--- config.mk ---
export PLATFORM = asap7
export DESIGN_NAME = cpu_fetch_unit
export DESIGN_NICKNAME = d
export VERILOG_FILES = /design/src/rtl/cpu_pkg.sv /design/src/rtl/cpu_pc_next.sv /design/src/rtl/cpu_fetch_unit.sv
export SDC_FILE = /design/constraint.sdc
export NUM_CORES = 1
export LEC_CHECK = 0
export BUFFER_PORTS_ARGS = -buffer_cell BUFx2_ASAP7_75t_R
export CAP_MARGIN = 20
export CORE_MARGIN = 0.5
export CORE_UTILIZATION = 30
export CORNER = BC
export CTS_CLUSTER_SIZE = 40
export DETAILED_ROUTE_END_ITERATION = 10
export PLACE_DENSITY = 0.52
export REMOVE_ABC_BUFFERS = 1
export SLEW_MARGIN = 30
export SYNTH_ARGS = -nofsm -noshare
export SYNTH_HDL_FRONTEND = slang
export SYNTH_HIERARCHICAL = 1
export SYNTH_MINIMUM_KEEP_SIZE = 0
export SYNTH_SLANG_ARGS = --single-unit
--- constraint.sdc ---
# times in ps, capacitances in fF
create_clock -name clk -period 360 [get_ports clk]
set_clock_uncertainty 10 [all_clocks]
set_input_delay 18 -clock clk [delete_from_list [all_inputs] [get_ports clk]]
set_output_delay 18 -clock clk [all_outputs]
set_load 0.5 [all_outputs]
--- src/rtl/cpu_pkg.sv ---
// Shared definitions for the CPU fetch path: PC-select encodings, fetch FSM
// states and the default reset address.
package cpu_pkg;

    localparam logic [1:0] PS_HOLD = 2'b00;
    localparam logic [1:0] PS_INC  = 2'b01;
    localparam logic [1:0] PS_REL  = 2'b10;
    localparam logic [1:0] PS_ABS  = 2'b11;

    localparam logic [15:0] DEFAULT_RESET_PC = 16'h0000;

    typedef enum logic [1:0] {
        FETCH = 2'b00,
        WAIT  = 2'b01,
        EXEC  = 2'b10
    } fetch_state_e;

endpackage

--- src/rtl/cpu_pc_next.sv ---
// Next-PC selection: hold, increment, PC-relative branch or absolute target.
// All arithmetic is 16-bit and wraps.
module cpu_pc_next
    import cpu_pkg::*;
#(
    parameter int OFF_W = 8
) (
    input  logic [15:0]      pc,
    input  logic [1:0]       ps,
    input  logic [OFF_W-1:0] off,
    input  logic [15:0]      pc_target,
    output logic [15:0]      next_pc
);

    logic [15:0] off_sext;
    logic [15:0] pc_inc;

    assign off_sext = 16'($signed(off));
    assign pc_inc   = pc + 16'd1;

    always_comb begin
        next_pc = pc;
        case (ps)
            PS_HOLD: next_pc = pc;
            PS_INC:  next_pc = pc_inc;
            PS_REL:  next_pc = pc_inc + off_sext;
            PS_ABS:  next_pc = pc_target;
            default: next_pc = pc;
        endcase
    end

endmodule

--- src/rtl/cpu_fetch_unit.sv ---
// Instruction fetch unit: owns PC, IR and the execute-phase bit, fetches over
// a req/valid memory handshake and sequences one- and two-phase instructions.
module cpu_fetch_unit
    import cpu_pkg::*;
#(
    parameter logic [15:0] RESET_PC = DEFAULT_RESET_PC,
    parameter int          OFF_W    = 8
) (
    input  logic        clk,
    input  logic        rst,
    output logic        imem_req,
    output logic [15:0] imem_addr,
    input  logic [15:0] imem_rdata,
    input  logic        imem_valid,
    input  logic [1:0]  ps,
    input  logic        ir_l,
    input  logic        ns,
    input  logic [15:0] pc_target,
    input  logic        stall,
    output logic [15:0] ir,
    output logic        state,
    output logic [15:0] pc,
    output logic [15:0] pc_plus1,
    output logic        ex_valid,
    output logic [1:0]  dbg_fsm
);

    // Memory handshake: imem_req is high for exactly the FETCH cycle and
    // imem_addr carries the PC; the returned word is taken in the first WAIT
    // cycle with imem_valid=1, and imem_valid is ignored in any other state.

    fetch_state_e fsm_q, fsm_d;
    logic [15:0]  pc_q, pc_d;
    logic [15:0]  ir_q, ir_d;
    logic         state_q, state_d;
    logic [15:0]  next_pc;

    cpu_pc_next #(
        .OFF_W (OFF_W)
    ) u_pc_next (
        .pc        (pc_q),
        .ps        (ps),
        .off       (ir_q[OFF_W-1:0]),
        .pc_target (pc_target),
        .next_pc   (next_pc)
    );

    always_comb begin
        fsm_d   = fsm_q;
        pc_d    = pc_q;
        ir_d    = ir_q;
        state_d = state_q;
        case (fsm_q)
            FETCH: fsm_d = WAIT;
            WAIT: begin
                if (imem_valid) begin
                    ir_d    = imem_rdata;
                    state_d = 1'b0;
                    fsm_d   = EXEC;
                end
            end
            EXEC: begin
                if (!stall) begin
                    pc_d = next_pc;
                    // ns wins over ir_l: a second phase always runs first.
                    if (ns) begin
                        state_d = 1'b1;
                    end else begin
                        state_d = 1'b0;
                        if (ir_l) fsm_d = FETCH;
                    end
                end
            end
            default: fsm_d = FETCH;
        endcase
    end

    always_ff @(posedge clk) begin
        if (rst) begin
            fsm_q   <= FETCH;
            pc_q    <= RESET_PC;
            ir_q    <= 16'h0000;
            state_q <= 1'b0;
        end else begin
            fsm_q   <= fsm_d;
            pc_q    <= pc_d;
            ir_q    <= ir_d;
            state_q <= state_d;
        end
    end

    // Gated by rst so nothing is requested or executed during a reset cycle.
    assign imem_req  = (fsm_q == FETCH) && !rst;
    assign ex_valid  = (fsm_q == EXEC) && !stall && !rst;
    assign imem_addr = pc_q;
    assign pc        = pc_q;
    assign pc_plus1  = pc_q + 16'd1;
    assign ir        = ir_q;
    assign state     = state_q;
    assign dbg_fsm   = fsm_q;

endmodule

==> qor.csv, run 1 <==
stage;metric;value;unit
timing;hold_viol_final;0;
floorplanning;die_w;14.2;um
hold_path;hold_class;primary input to flip-flop;
logic_synthesis;synth_fa_ha_area_share;1.01;%
logic_synthesis;synth_area_leaders;DFFHQNx1 20%, XNOR2x2 13%, OA211x2 8.7%;
logic_synthesis;synth_comb_area_leader;compound AO/OA/AOI/OAI gates;
layout;drive_above_1_share;60.0;%
logic_synthesis;syn_area;52.2;um^2
critical_path;crit_arrival;373;ps
clocking;cts_tree;built;
grt;grt-ovfl-total;0;
placed_design;place.gp.congestion;0.547;
clocking;cts_buffers;5;
drt;wl_m2;526;um
pwr;p_clk_share;26.9;%
clocking;clock_sinks;35;
drt;drtIter0Drc;88;
logic_synthesis;ys_seq_area_share;19.5;%
logic_synthesis;synthCells;440;
clocking;cts_root_buffer;BUFx4;
clocking;cts_max_path_buffers;2;
timing;finalCritPeriodShare;95.0;%
clocking;ctsResizeCount;0;
outcome;status;complete, no violations;
pwr;power_density;6690;mW/mm^2
pwr;combPwrFrac;34.8;%
placed_design;dp_hpwl;969;um
logic_synthesis;yosysTopAreaCellShare;19.5;%
layout;n_antenna_cell;0;
layout;syn_to_final_growth;21.9;%
layout;final_nets;592;
placed_design;io_buffers;108;
critical_path;crit_path_end_kind;flip-flop;
grt;grt_max_degree;37;
logic_synthesis;avgSynthCellArea;0.119;um^2
pwr;total_power;0.426;mW
timing;slew_headroom;49.9;%
drt;ant_nets;0;
timing;hold_ws;2.42;ps
layout;multi_input_area;36.2;um^2
logic_synthesis;yosysTopAreaCell;DFFHQNx1;
pwr;sw_frac_of_total;30.1;%
logic_synthesis;synth_xor_xnor_area_share;18.7;%
logic_synthesis;ys_ff_latch;35;
run;maxCapViolCount;0;
logic_synthesis;synth_common_cells;51 x INVx1, 41 x XNOR2x2, 39 x OA211x2;
drt;postRouteWirelength;1260;um
timing;finalSetupViolations;0;
floorplanning;design.core.area;170;um^2
grt;grt_pass1_wl;1920;um
critical_path;crit_required;391;ps
timing;tns;0;ps
logic_synthesis;ys_types;44;
logic_synthesis;synth_compound_area_share;26.9;%
pwr;switchingPower;0.128;mW
floorplanning;die_h;14.2;um
layout;fill_cells;904;
critical_path;critical_path_class;flip-flop to flip-flop;
drt;remaining_drc_errors;0;
floorplanning;start_util;30.7;%
logic_synthesis;synth_simple_gate_area_share;22.7;%
timing;grt_setup_unrepaired;no;
grt;grtUsageTotal;7.63;%
drt;wl_m3;586;um
pwr;p_leak;46.8;nW
timing;clock.fmax;2.92;GHz
grt;grt_pass1_vias;4066;
clocking;h-tree-depth;2;
critical_path;path_max_fanout;12;
logic_synthesis;synthArstFlopShare;0;%
logic_synthesis;yosys_warnings;33;
logic_synthesis;synth.most_common_cell;INVx1;
timing;fin_crit;342;ps
drt;vias;4334;
floorplanning;num_io_pins;109;
floorplanning;dieArea;201;um^2
timing;drv_slew;0;
clocking;clkTransAtPathRegs;18;ps
drt;first_pass_iters;4;
pwr;irDropWorstVdd;0.00170;V
logic_synthesis;synth-main-ff-cell;DFFHQNx1;
pwr;p_int;0.297;mW
timing;tightestPinTransition;160;ps
clocking;clk-insertion-delay-late;43;ps
critical_path;cp-start-kind;flip-flop;
pwr;power_frac_seq;38.3;%
drt;m4WireLength;102;um
floorplanning;rows;48;
drt;routedWlPerCell;1.94;um
clocking;cts_setup_buffers;0;
layout;regArea;10.2;um^2
drt;vias_per_cell;6.68;
## cells in the final DEF, fill, tap and decap left out, drive strengths merged, types with 2 or more instances in the layout
cell,netlist,layout
AND2,21,21
AND3,17,17
AND4,6,6
AND5,2,2
AO21,25,25
AO221,6,6
AO222,8,8
AO32,4,4
AOI21,10,10
BUF,44,155
DFFHQN,35,35
INV,53,55
MAJ,4,4
NAND2,25,25
NAND3,4,4
NOR2,3,3
OA21,15,15
OA211,39,39
OA22,2,2
OAI21,7,7
OR2,25,25
OR3,12,12
OR4,7,7
XNOR2,50,50
XOR2,10,10
## registers in the layout, summed over array words and instances (netlist names)
| name | cells |
|---|---|
| imem_addr | 16 |
| ir | 16 |
| dbg_fsm | 2 |
| state | 1 |
## cells by family after synthesis
group	Yosys count
and+or+nand+nor	124
buffers and inverters	97
DFF	35
xor gates and xnor gates	60
AOI/OAI and AO/OA	120
adders and majority gates	4
## power by group through the flow
stage	clock, mW	combinational, mW	sequential (mW)
finish	0.114	0.148	0.163
global route	0.122	0.155	0.163
CTS	0.117	0.149	0.163
detailed placement	0	0.145	0.168
global placement	0	0.144	0.168
floorplan	0	0.103	0.169
## layer usage
layer  up-vias  global-route usage (%)  share of wire [%]
M1        1715                       -                  -
M6           0                       0                  0
M5           0                    1.92                3.7
M2        2337                    17.9                 42
M4          63                    2.41                8.1
M3         219                    14.8                 47
M7           -                       0                  0
## stage by stage
| step | instance area [um^2] | worst slack (ps) | instances | utilization (%) |
|---|---|---|---|---|
| final | 63.7 | 17.9 | 649 | 37.4 |
| after global routing | 63.7 | 9.58 | 649 | 37.4 |
| after CTS | 63.5 | 19.1 | 647 | 37.3 |
| after detailed placement | 61.4 | 13.6 | 622 | 36.1 |
| after global placement | 61.4 | 17.3 | 622 | 36.1 |
| after floorplan | 48.8 | -4.13 | 396 | - |
## worst paths after layout
path	start	end	slack, ps	cells after the start
setup / recovery	imem_addr[2]	imem_addr[11]	18	11
hold / removal	imem_valid	dbg_fsm[0]	2	4
setup reg to reg	imem_addr[2]	imem_addr[11]	18	11
hold reg to reg	ir[12]	ir[12]	42	2
## critical path, cell delays in order (launching register included)
cell and delay, ps:
DFFHQNx1 46, INVx1 26, AND5x2 36, BUFx3 24, AND4x1 34, XNOR2x2 29
XNOR2x2 28, OR3x1 21, OA21x2 18, XNOR2x1 14, AO222x2 30, OA211x2 22
## area by class of cell
type | count | area share, %
Inverter | 53 | 3.71
Clock buffer | 6 | 1.17
Multi-Input combinational cell | 308 | 56.8
Clock inverter | 2 | 0.275
Sequential cell | 35 | 16.0
Timing Repair Buffer | 149 | 17.6
Tap cell | 96 | 4.40
## repair_timing
item | 4_1_cts | 5_1_grt
hold buffers | 17 | 2
endpoints found under the hold margin | 16 | 2
endpoints found under the setup margin | 0 | 0
Power figures use the tool's default switching activity.
==> run 2, diff against run 1 <==
--- a/config.mk
+++ b/config.mk
@@ -7,7 +7,7 @@
 export LEC_CHECK = 0
 export BUFFER_PORTS_ARGS = -buffer_cell BUFx2_ASAP7_75t_R
 export CAP_MARGIN = 20
-export CORE_MARGIN = 0.5
+export CORE_MARGIN = 1.2
 export CORE_UTILIZATION = 30
 export CORNER = BC
 export CTS_CLUSTER_SIZE = 40
==> qor.csv, run 2 (synthesis gave the netlist of run 1 again) <==
stage;metric;value;unit;change
layout;final_nets;592;;unchanged
run;maxCapViolCount;0;;unchanged
grt;grt_max_degree;37;;unchanged
critical_path;worstReg2RegStart;imem_addr[2];;unchanged
layout;drive_above_1_share;60.0;%;unchanged
clocking;clk-insertion-delay-late;43;ps;about the same
timing;drv_slew;0;;unchanged
layout;n_antenna_cell;0;;unchanged
pwr;p_leak;47.2;nW;was 46.8 nW
grt;grt_pass1_wl;2040;um;was 1920 um
grt;grt_pass1_vias;4004;;was 4,066
critical_path;path_max_fanout;10;;was 12
drt;drtIter0Drc;97;;was 88
timing;clock.fmax;2.99;GHz;was 2.92 GHz
pwr;power_density;6940;mW/mm^2;was 6690 mW/mm^2
critical_path;crit_path_end_kind;flip-flop;;unchanged
clocking;cts_buffers;5;;unchanged
layout;final_common_cell;BUFx2;;unchanged
floorplanning;dieArea;243;um^2;was 201 um^2
floorplanning;die_h;15.6;um;was 14.2 um
floorplanning;die_w;15.6;um;was 14.2 um
critical_path;timing.rr.end;imem_addr[12];;was imem_addr[11]
floorplanning;design.core.area;170;um^2;unchanged
layout;syn_to_final_growth;22.5;%;was 21.9%
hold_path;holdCritStartpoint;pc_target[3];;was imem_valid
pwr;switchingPower;0.130;mW;was 0.128 mW
timing;finalSetupViolations;0;;unchanged
clocking;h-tree-depth;2;;unchanged
timing;hold_ws;1.50;ps;was 2.42 ps
placed_design;dp_hpwl;1030;um;was 969 um
layout;stdcell_area;63.9;um^2;was 63.7 um^2
pwr;sw_frac_of_total;29.2;%;was 30.1%
drt;remaining_drc_errors;0;;unchanged
timing;grt_setup_unrepaired;no;;unchanged
drt;postRouteWirelength;1320;um;was 1260 um
floorplanning;start_util;30.7;%;unchanged
drt;vias_per_cell;6.62;;was 6.68
clocking;clock_sinks;35;;unchanged
pwr;combPwrFrac;33.4;%;was 34.8%
clocking;cts_root_buffer;BUFx4;;unchanged
critical_path;cp-start-kind;flip-flop;;unchanged
timing;finalCritPeriodShare;93.1;%;was 95.0%
hold_path;hold_class;primary input to flip-flop;;unchanged
pwr;p_int;0.315;mW;was 0.297 mW
layout;utilization;37.6;%;was 37.4%
critical_path;r2r_cells;12;;was 11
pwr;power_frac_seq;36.7;%;was 38.3%
timing;hold_viol_final;0;;unchanged
clocking;cts_max_path_buffers;2;;unchanged
timing;tightestPinTransition;152;ps;was 160 ps
critical_path;critical_path_class;flip-flop to flip-flop;;unchanged
hold_path;holdPathStages;3;;was 4
critical_path;crit_required;392;ps;was 391 ps
floorplanning;num_io_pins;109;;unchanged
timing;slew_headroom;52.6;%;was 49.9%
grt;grt-ovfl-total;0;;unchanged
layout;final_cell_mix;127 x BUFx2, 51 x INVx1, 41 x XNOR2x2, 39 x OA211x2, 35 x DFFHQNx1;;unchanged
placed_design;place.gp.congestion;0.541;;was 0.547
outcome;status;complete, no violations;;unchanged
floorplanning;rows;48;;unchanged
placed_design;io_buffers;108;;unchanged
placed_design;placed_area;61.5;um^2;was 61.4 um^2
critical_path;r2r_slack;25;ps;was 18 ps
grt;grtUsageTotal;6.54;%;was 7.63%
pwr;p_clk_share;29.9;%;was 26.9%
critical_path;crit_arrival;367;ps;was 373 ps
pwr;irDropWorstVdd;0.00196;V;was 0.00170 V
drt;routedWlPerCell;2.03;um;was 1.94 um
drt;vias;4298;;was 4,334
clocking;cts_tree;built;;unchanged
clocking;clkTransAtPathRegs;18;ps;about the same
hold_path;hold_end;imem_addr[3];;was dbg_fsm[0]
drt;first_pass_iters;2;;was 4
critical_path;cp-startpoint;imem_addr[2];;unchanged
pwr;total_power;0.444;mW;was 0.426 mW
timing;fin_crit;335;ps;was 342 ps
drt;ant_nets;0;;unchanged
run 2: through the flow:
step / instances / worst slack (ps) / TNS [ps]
after global routing: 649 / 16.6 / 0
final: 649 / 25.0 / 0
after global placement: 622 / 23.0 / 0
after CTS: 649 / 25.7 / 0
after detailed placement: 622 / 19.6 / 0
after floorplan: 396 / -4.13 / -4.13
run 2: routing by layer:
metal | GRT usage [%] | wire length, um | vias to the layer above
M1 | - | - | 1714
M7 | 0 | 0 | -
M6 | 0 | 0 | 0
M4 | 2.60 | 122 | 54
M3 | 12.0 | 573 | 248
M2 | 15.3 | 561 | 2282
M5 | 2.10 | 59 | 0
run 2: cell type report:
class / count / area, um^2
Fill cell: 845 / 106
Multi-Input combinational cell: 308 / 36.2
Timing Repair Buffer: 149 / 11.3
Sequential cell: 35 / 10.2
Tap cell: 96 / 2.80
Inverter: 53 / 2.36
Clock buffer: 6 / 0.948
Clock inverter: 2 / 0.146
run 2: worst max-delay path by stage:
| stage | end | depth (start not counted) |
|---|---|---|
| 2_1_floorplan | imem_addr[15] | 11 |
| 3_3_place_gp | imem_addr[12] | 12 |
| 3_5_place_dp | imem_addr[12] | 12 |
| 4_1_cts | imem_addr[12] | 12 |
| 5_1_grt | imem_addr[12] | 12 |
| 6_report | imem_addr[12] | 12 |
run 2: critical path, cell delays in order (launching register included):
cell	delay [ps]
DFFHQNx1	48
INVx1	13
BUFx3	22
OR4x1	26
OA211x2	31
AO21x1	22
OA221x2	34
AO21x1	20
AO211x2	21
AO21x1	19
XNOR2x1	15
AO222x2	30
OA211x2	22
run 2: timing repair:
action	in CTS	in global routing
setup buffers	0	0
resized for setup	0	0
hold endpoints to repair	18	0
setup endpoints to repair	0	0
hold buffers	19	0
run 2: power by group through the flow:
stage                     Clock, mW  Combinational [mW]  Sequential (mW)
after global placement            0               0.144            0.168
after global routing          0.140               0.156            0.163
after detailed placement          0               0.145            0.168
after floorplan                   0               0.103            0.169
final                         0.133               0.148            0.163
after CTS                     0.136               0.150            0.163
==> run 3, diff against run 2 <==
--- a/config.mk
+++ b/config.mk
@@ -13,6 +13,7 @@
 export CTS_CLUSTER_SIZE = 40
 export DETAILED_ROUTE_END_ITERATION = 10
 export PLACE_DENSITY = 0.52
+export RECOVER_POWER = 50
 export REMOVE_ABC_BUFFERS = 1
 export SLEW_MARGIN = 30
 export SYNTH_ARGS = -nofsm -noshare
==> qor.csv, run 3 (synthesis gave the netlist of run 1 again) <==
stage;metric;value;unit;change
clocking;cts_root_buffer;BUFx4;;unchanged
grt;gr-max-usage-layer;M2;;unchanged
floorplanning;rows;48;;unchanged
grt;grt_pass1_wl;2040;um;unchanged
layout;n_antenna_cell;0;;unchanged
layout;syn_to_final_growth;22.2;%;was 22.5%
grt;grtUsagem4;2.60;%;unchanged
critical_path;cp-start-kind;flip-flop;;unchanged
timing;fin_crit;335;ps;about the same
layout;stdcell_area;63.8;um^2;was 63.9 um^2
drt;vias_per_cell;6.61;;was 6.62
floorplanning;die_h;15.6;um;unchanged
timing;tns;0;ps;unchanged
placed_design;place.gp.congestion;0.541;;unchanged
grt;grt_max_degree;37;;unchanged
clocking;clock_sinks;35;;unchanged
critical_path;critPathMaxStageDelay;48;ps;about the same
drt;first_pass_iters;3;;was 2
critical_path;crit_family;compound AO/OA/AOI/OAI gates;;unchanged
clocking;ctsResizeCount;0;;unchanged
clocking;cts_max_path_buffers;2;;unchanged
clocking;h-tree-depth;2;;unchanged
drt;vias;4288;;was 4,298
floorplanning;start_util;30.7;%;unchanged
floorplanning;die_w;15.6;um;unchanged
floorplanning;num_io_pins;109;;unchanged
hold_path;hold_class;primary input to flip-flop;;unchanged
pwr;irDropWorstVdd;0.00196;V;about the same
critical_path;crit_buf_inv;2;;unchanged
timing;slew_headroom;52.5;%;was 52.6%
clocking;clkTransAtPathRegs;18;ps;about the same
floorplanning;design.core.area;170;um^2;unchanged
drt;routedWlPerCell;2.03;um;unchanged
run;maxCapViolCount;0;;unchanged
timing;clock.fmax;2.98;GHz;was 2.99 GHz
placed_design;io_buffers;108;;unchanged
critical_path;path_common_cell;AO21x1;;unchanged
clocking;ctsHoldBuffers;19;;unchanged
clocking;clk-insertion-delay-late;43;ps;about the same
critical_path;crit_path_end_kind;flip-flop;;unchanged
grt;grt.m2_usage;15.3;%;unchanged
critical_path;crit_required;392;ps;about the same
drt;remaining_drc_errors;0;;unchanged
pwr;power_density;6950;mW/mm^2;was 6940 mW/mm^2
grt;grt_pass1_vias;4004;;unchanged
grt;grt-ovfl-total;0;;unchanged
layout;utilization;37.5;%;was 37.6%
layout;drive_above_1_share;59.9;%;was 60.0%
placed_design;dp_hpwl;1030;um;unchanged
timing;tightestPinTransition;152;ps;about the same
layout;final_nets;592;;unchanged
floorplanning;dieArea;243;um^2;unchanged
outcome;status;complete, no violations;;unchanged
timing;hold_viol_final;0;;unchanged
critical_path;critical_path_class;flip-flop to flip-flop;;unchanged
critical_path;worst_path_max_delay_cell;DFFHQNx1;;unchanged
pwr;p_leak;46.8;nW;was 47.2 nW
layout;final_common_cell;BUFx2;;unchanged
critical_path;crit_arrival;367;ps;about the same
clocking;cts_tree;built;;unchanged
placed_design;placed_area;61.5;um^2;unchanged
timing;finalSetupViolations;0;;unchanged
clocking;cts_buffers;5;;unchanged
drt;drtIter0Drc;97;;unchanged
critical_path;worstPathCellList;INVx1 -> BUFx3 -> OR4x1 -> OA211x2 -> AO21x1 -> OA221x2 -> AO21x1 -> AO211x2 -> AO21x1 -> XNOR2x1 -> AO222x2 -> OA211x2;;unchanged
timing;finalCritPeriodShare;93.1;%;about the same
grt;m3_usage;12.0;%;unchanged
layout;final_cell_mix;137 x BUFx2, 52 x INVx1, 41 x XNOR2x2, 39 x OA211x2, 35 x DFFHQNx1;;was 127 x BUFx2, 51 x INVx1, 41 x XNOR2x2, 39 x OA211x2, 35 x DFFHQNx1
critical_path;path_max_fanout;10;;unchanged
critical_path;r2r_slack;25;ps;about the same
timing;drv_slew;0;;unchanged
grt;grtUsageTotal;6.54;%;unchanged
drt;ant_nets;0;;unchanged
drt;postRouteWirelength;1320;um;unchanged
timing;grt_setup_unrepaired;no;;unchanged
clocking;cts_setup_buffers;0;;unchanged
run 3: cell types whose count changed in the layout (fill, tap and decap cells not counted):
| cell | delta |
|---|---|
| BUFx2 | +10 |
| INVx2 | -1 |
| BUFx3 | -10 |
| INVx1 | +1 |
run 3: power breakdown:
part	internal [mW]	switching (mW)	leakage [nW]
clock	0.0731	0.0596	0.935
sequential	0.158	0.00492	5.72
combinational	0.0829	0.0648	40.2
total	0.314	0.129	46.8
run 3: layout make-up:
cell class / count / area [um^2]
Tap cell: 96 / 2.80
Multi-Input combinational cell: 308 / 36.2
Sequential cell: 35 / 10.2
Clock inverter: 2 / 0.146
Clock buffer: 6 / 0.948
Fill cell: 851 / 106
Inverter: 53 / 2.35
Timing Repair Buffer: 149 / 11.2
run 3: worst reg2reg max path, stage by stage (launching register included):
cell	delay (ps)
DFFHQNx1	48
INVx1	13
BUFx3	22
OR4x1	26
OA211x2	31
AO21x1	23
OA221x2	34
AO21x1	20
AO211x2	21
AO21x1	20
XNOR2x1	15
AO222x2	30
OA211x2	22
run 3: metrics by stage:
stage                     hold slack, ps  power, mW  cells  setup slack, ps
after floorplan                     19.1      0.271    396            -4.13
after global placement              31.5      0.313    622             23.0
after detailed placement            31.8      0.313    622             19.6
after CTS                          0.429      0.449    649             25.7
after global routing               0.354      0.459    649             16.6
final                               1.57      0.443    649             24.9
run 3: routing by layer:
| layer | wire length [um] | part of all wire, % |
|---|---|---|
| M4 | 124 | 9.4 |
| M7 | 0 | 0 |
| M3 | 572 | 43 |
| M5 | 59 | 4.5 |
| M2 | 561 | 43 |
| M6 | 0 | 0 |
run 3: final timing paths:
kind,start,to,cells after the start
min reg2reg,ir[9],ir[9],2
min,pc_target[3],imem_addr[3],3
max reg2reg,imem_addr[2],imem_addr[12],12
max,imem_addr[2],imem_addr[12],12
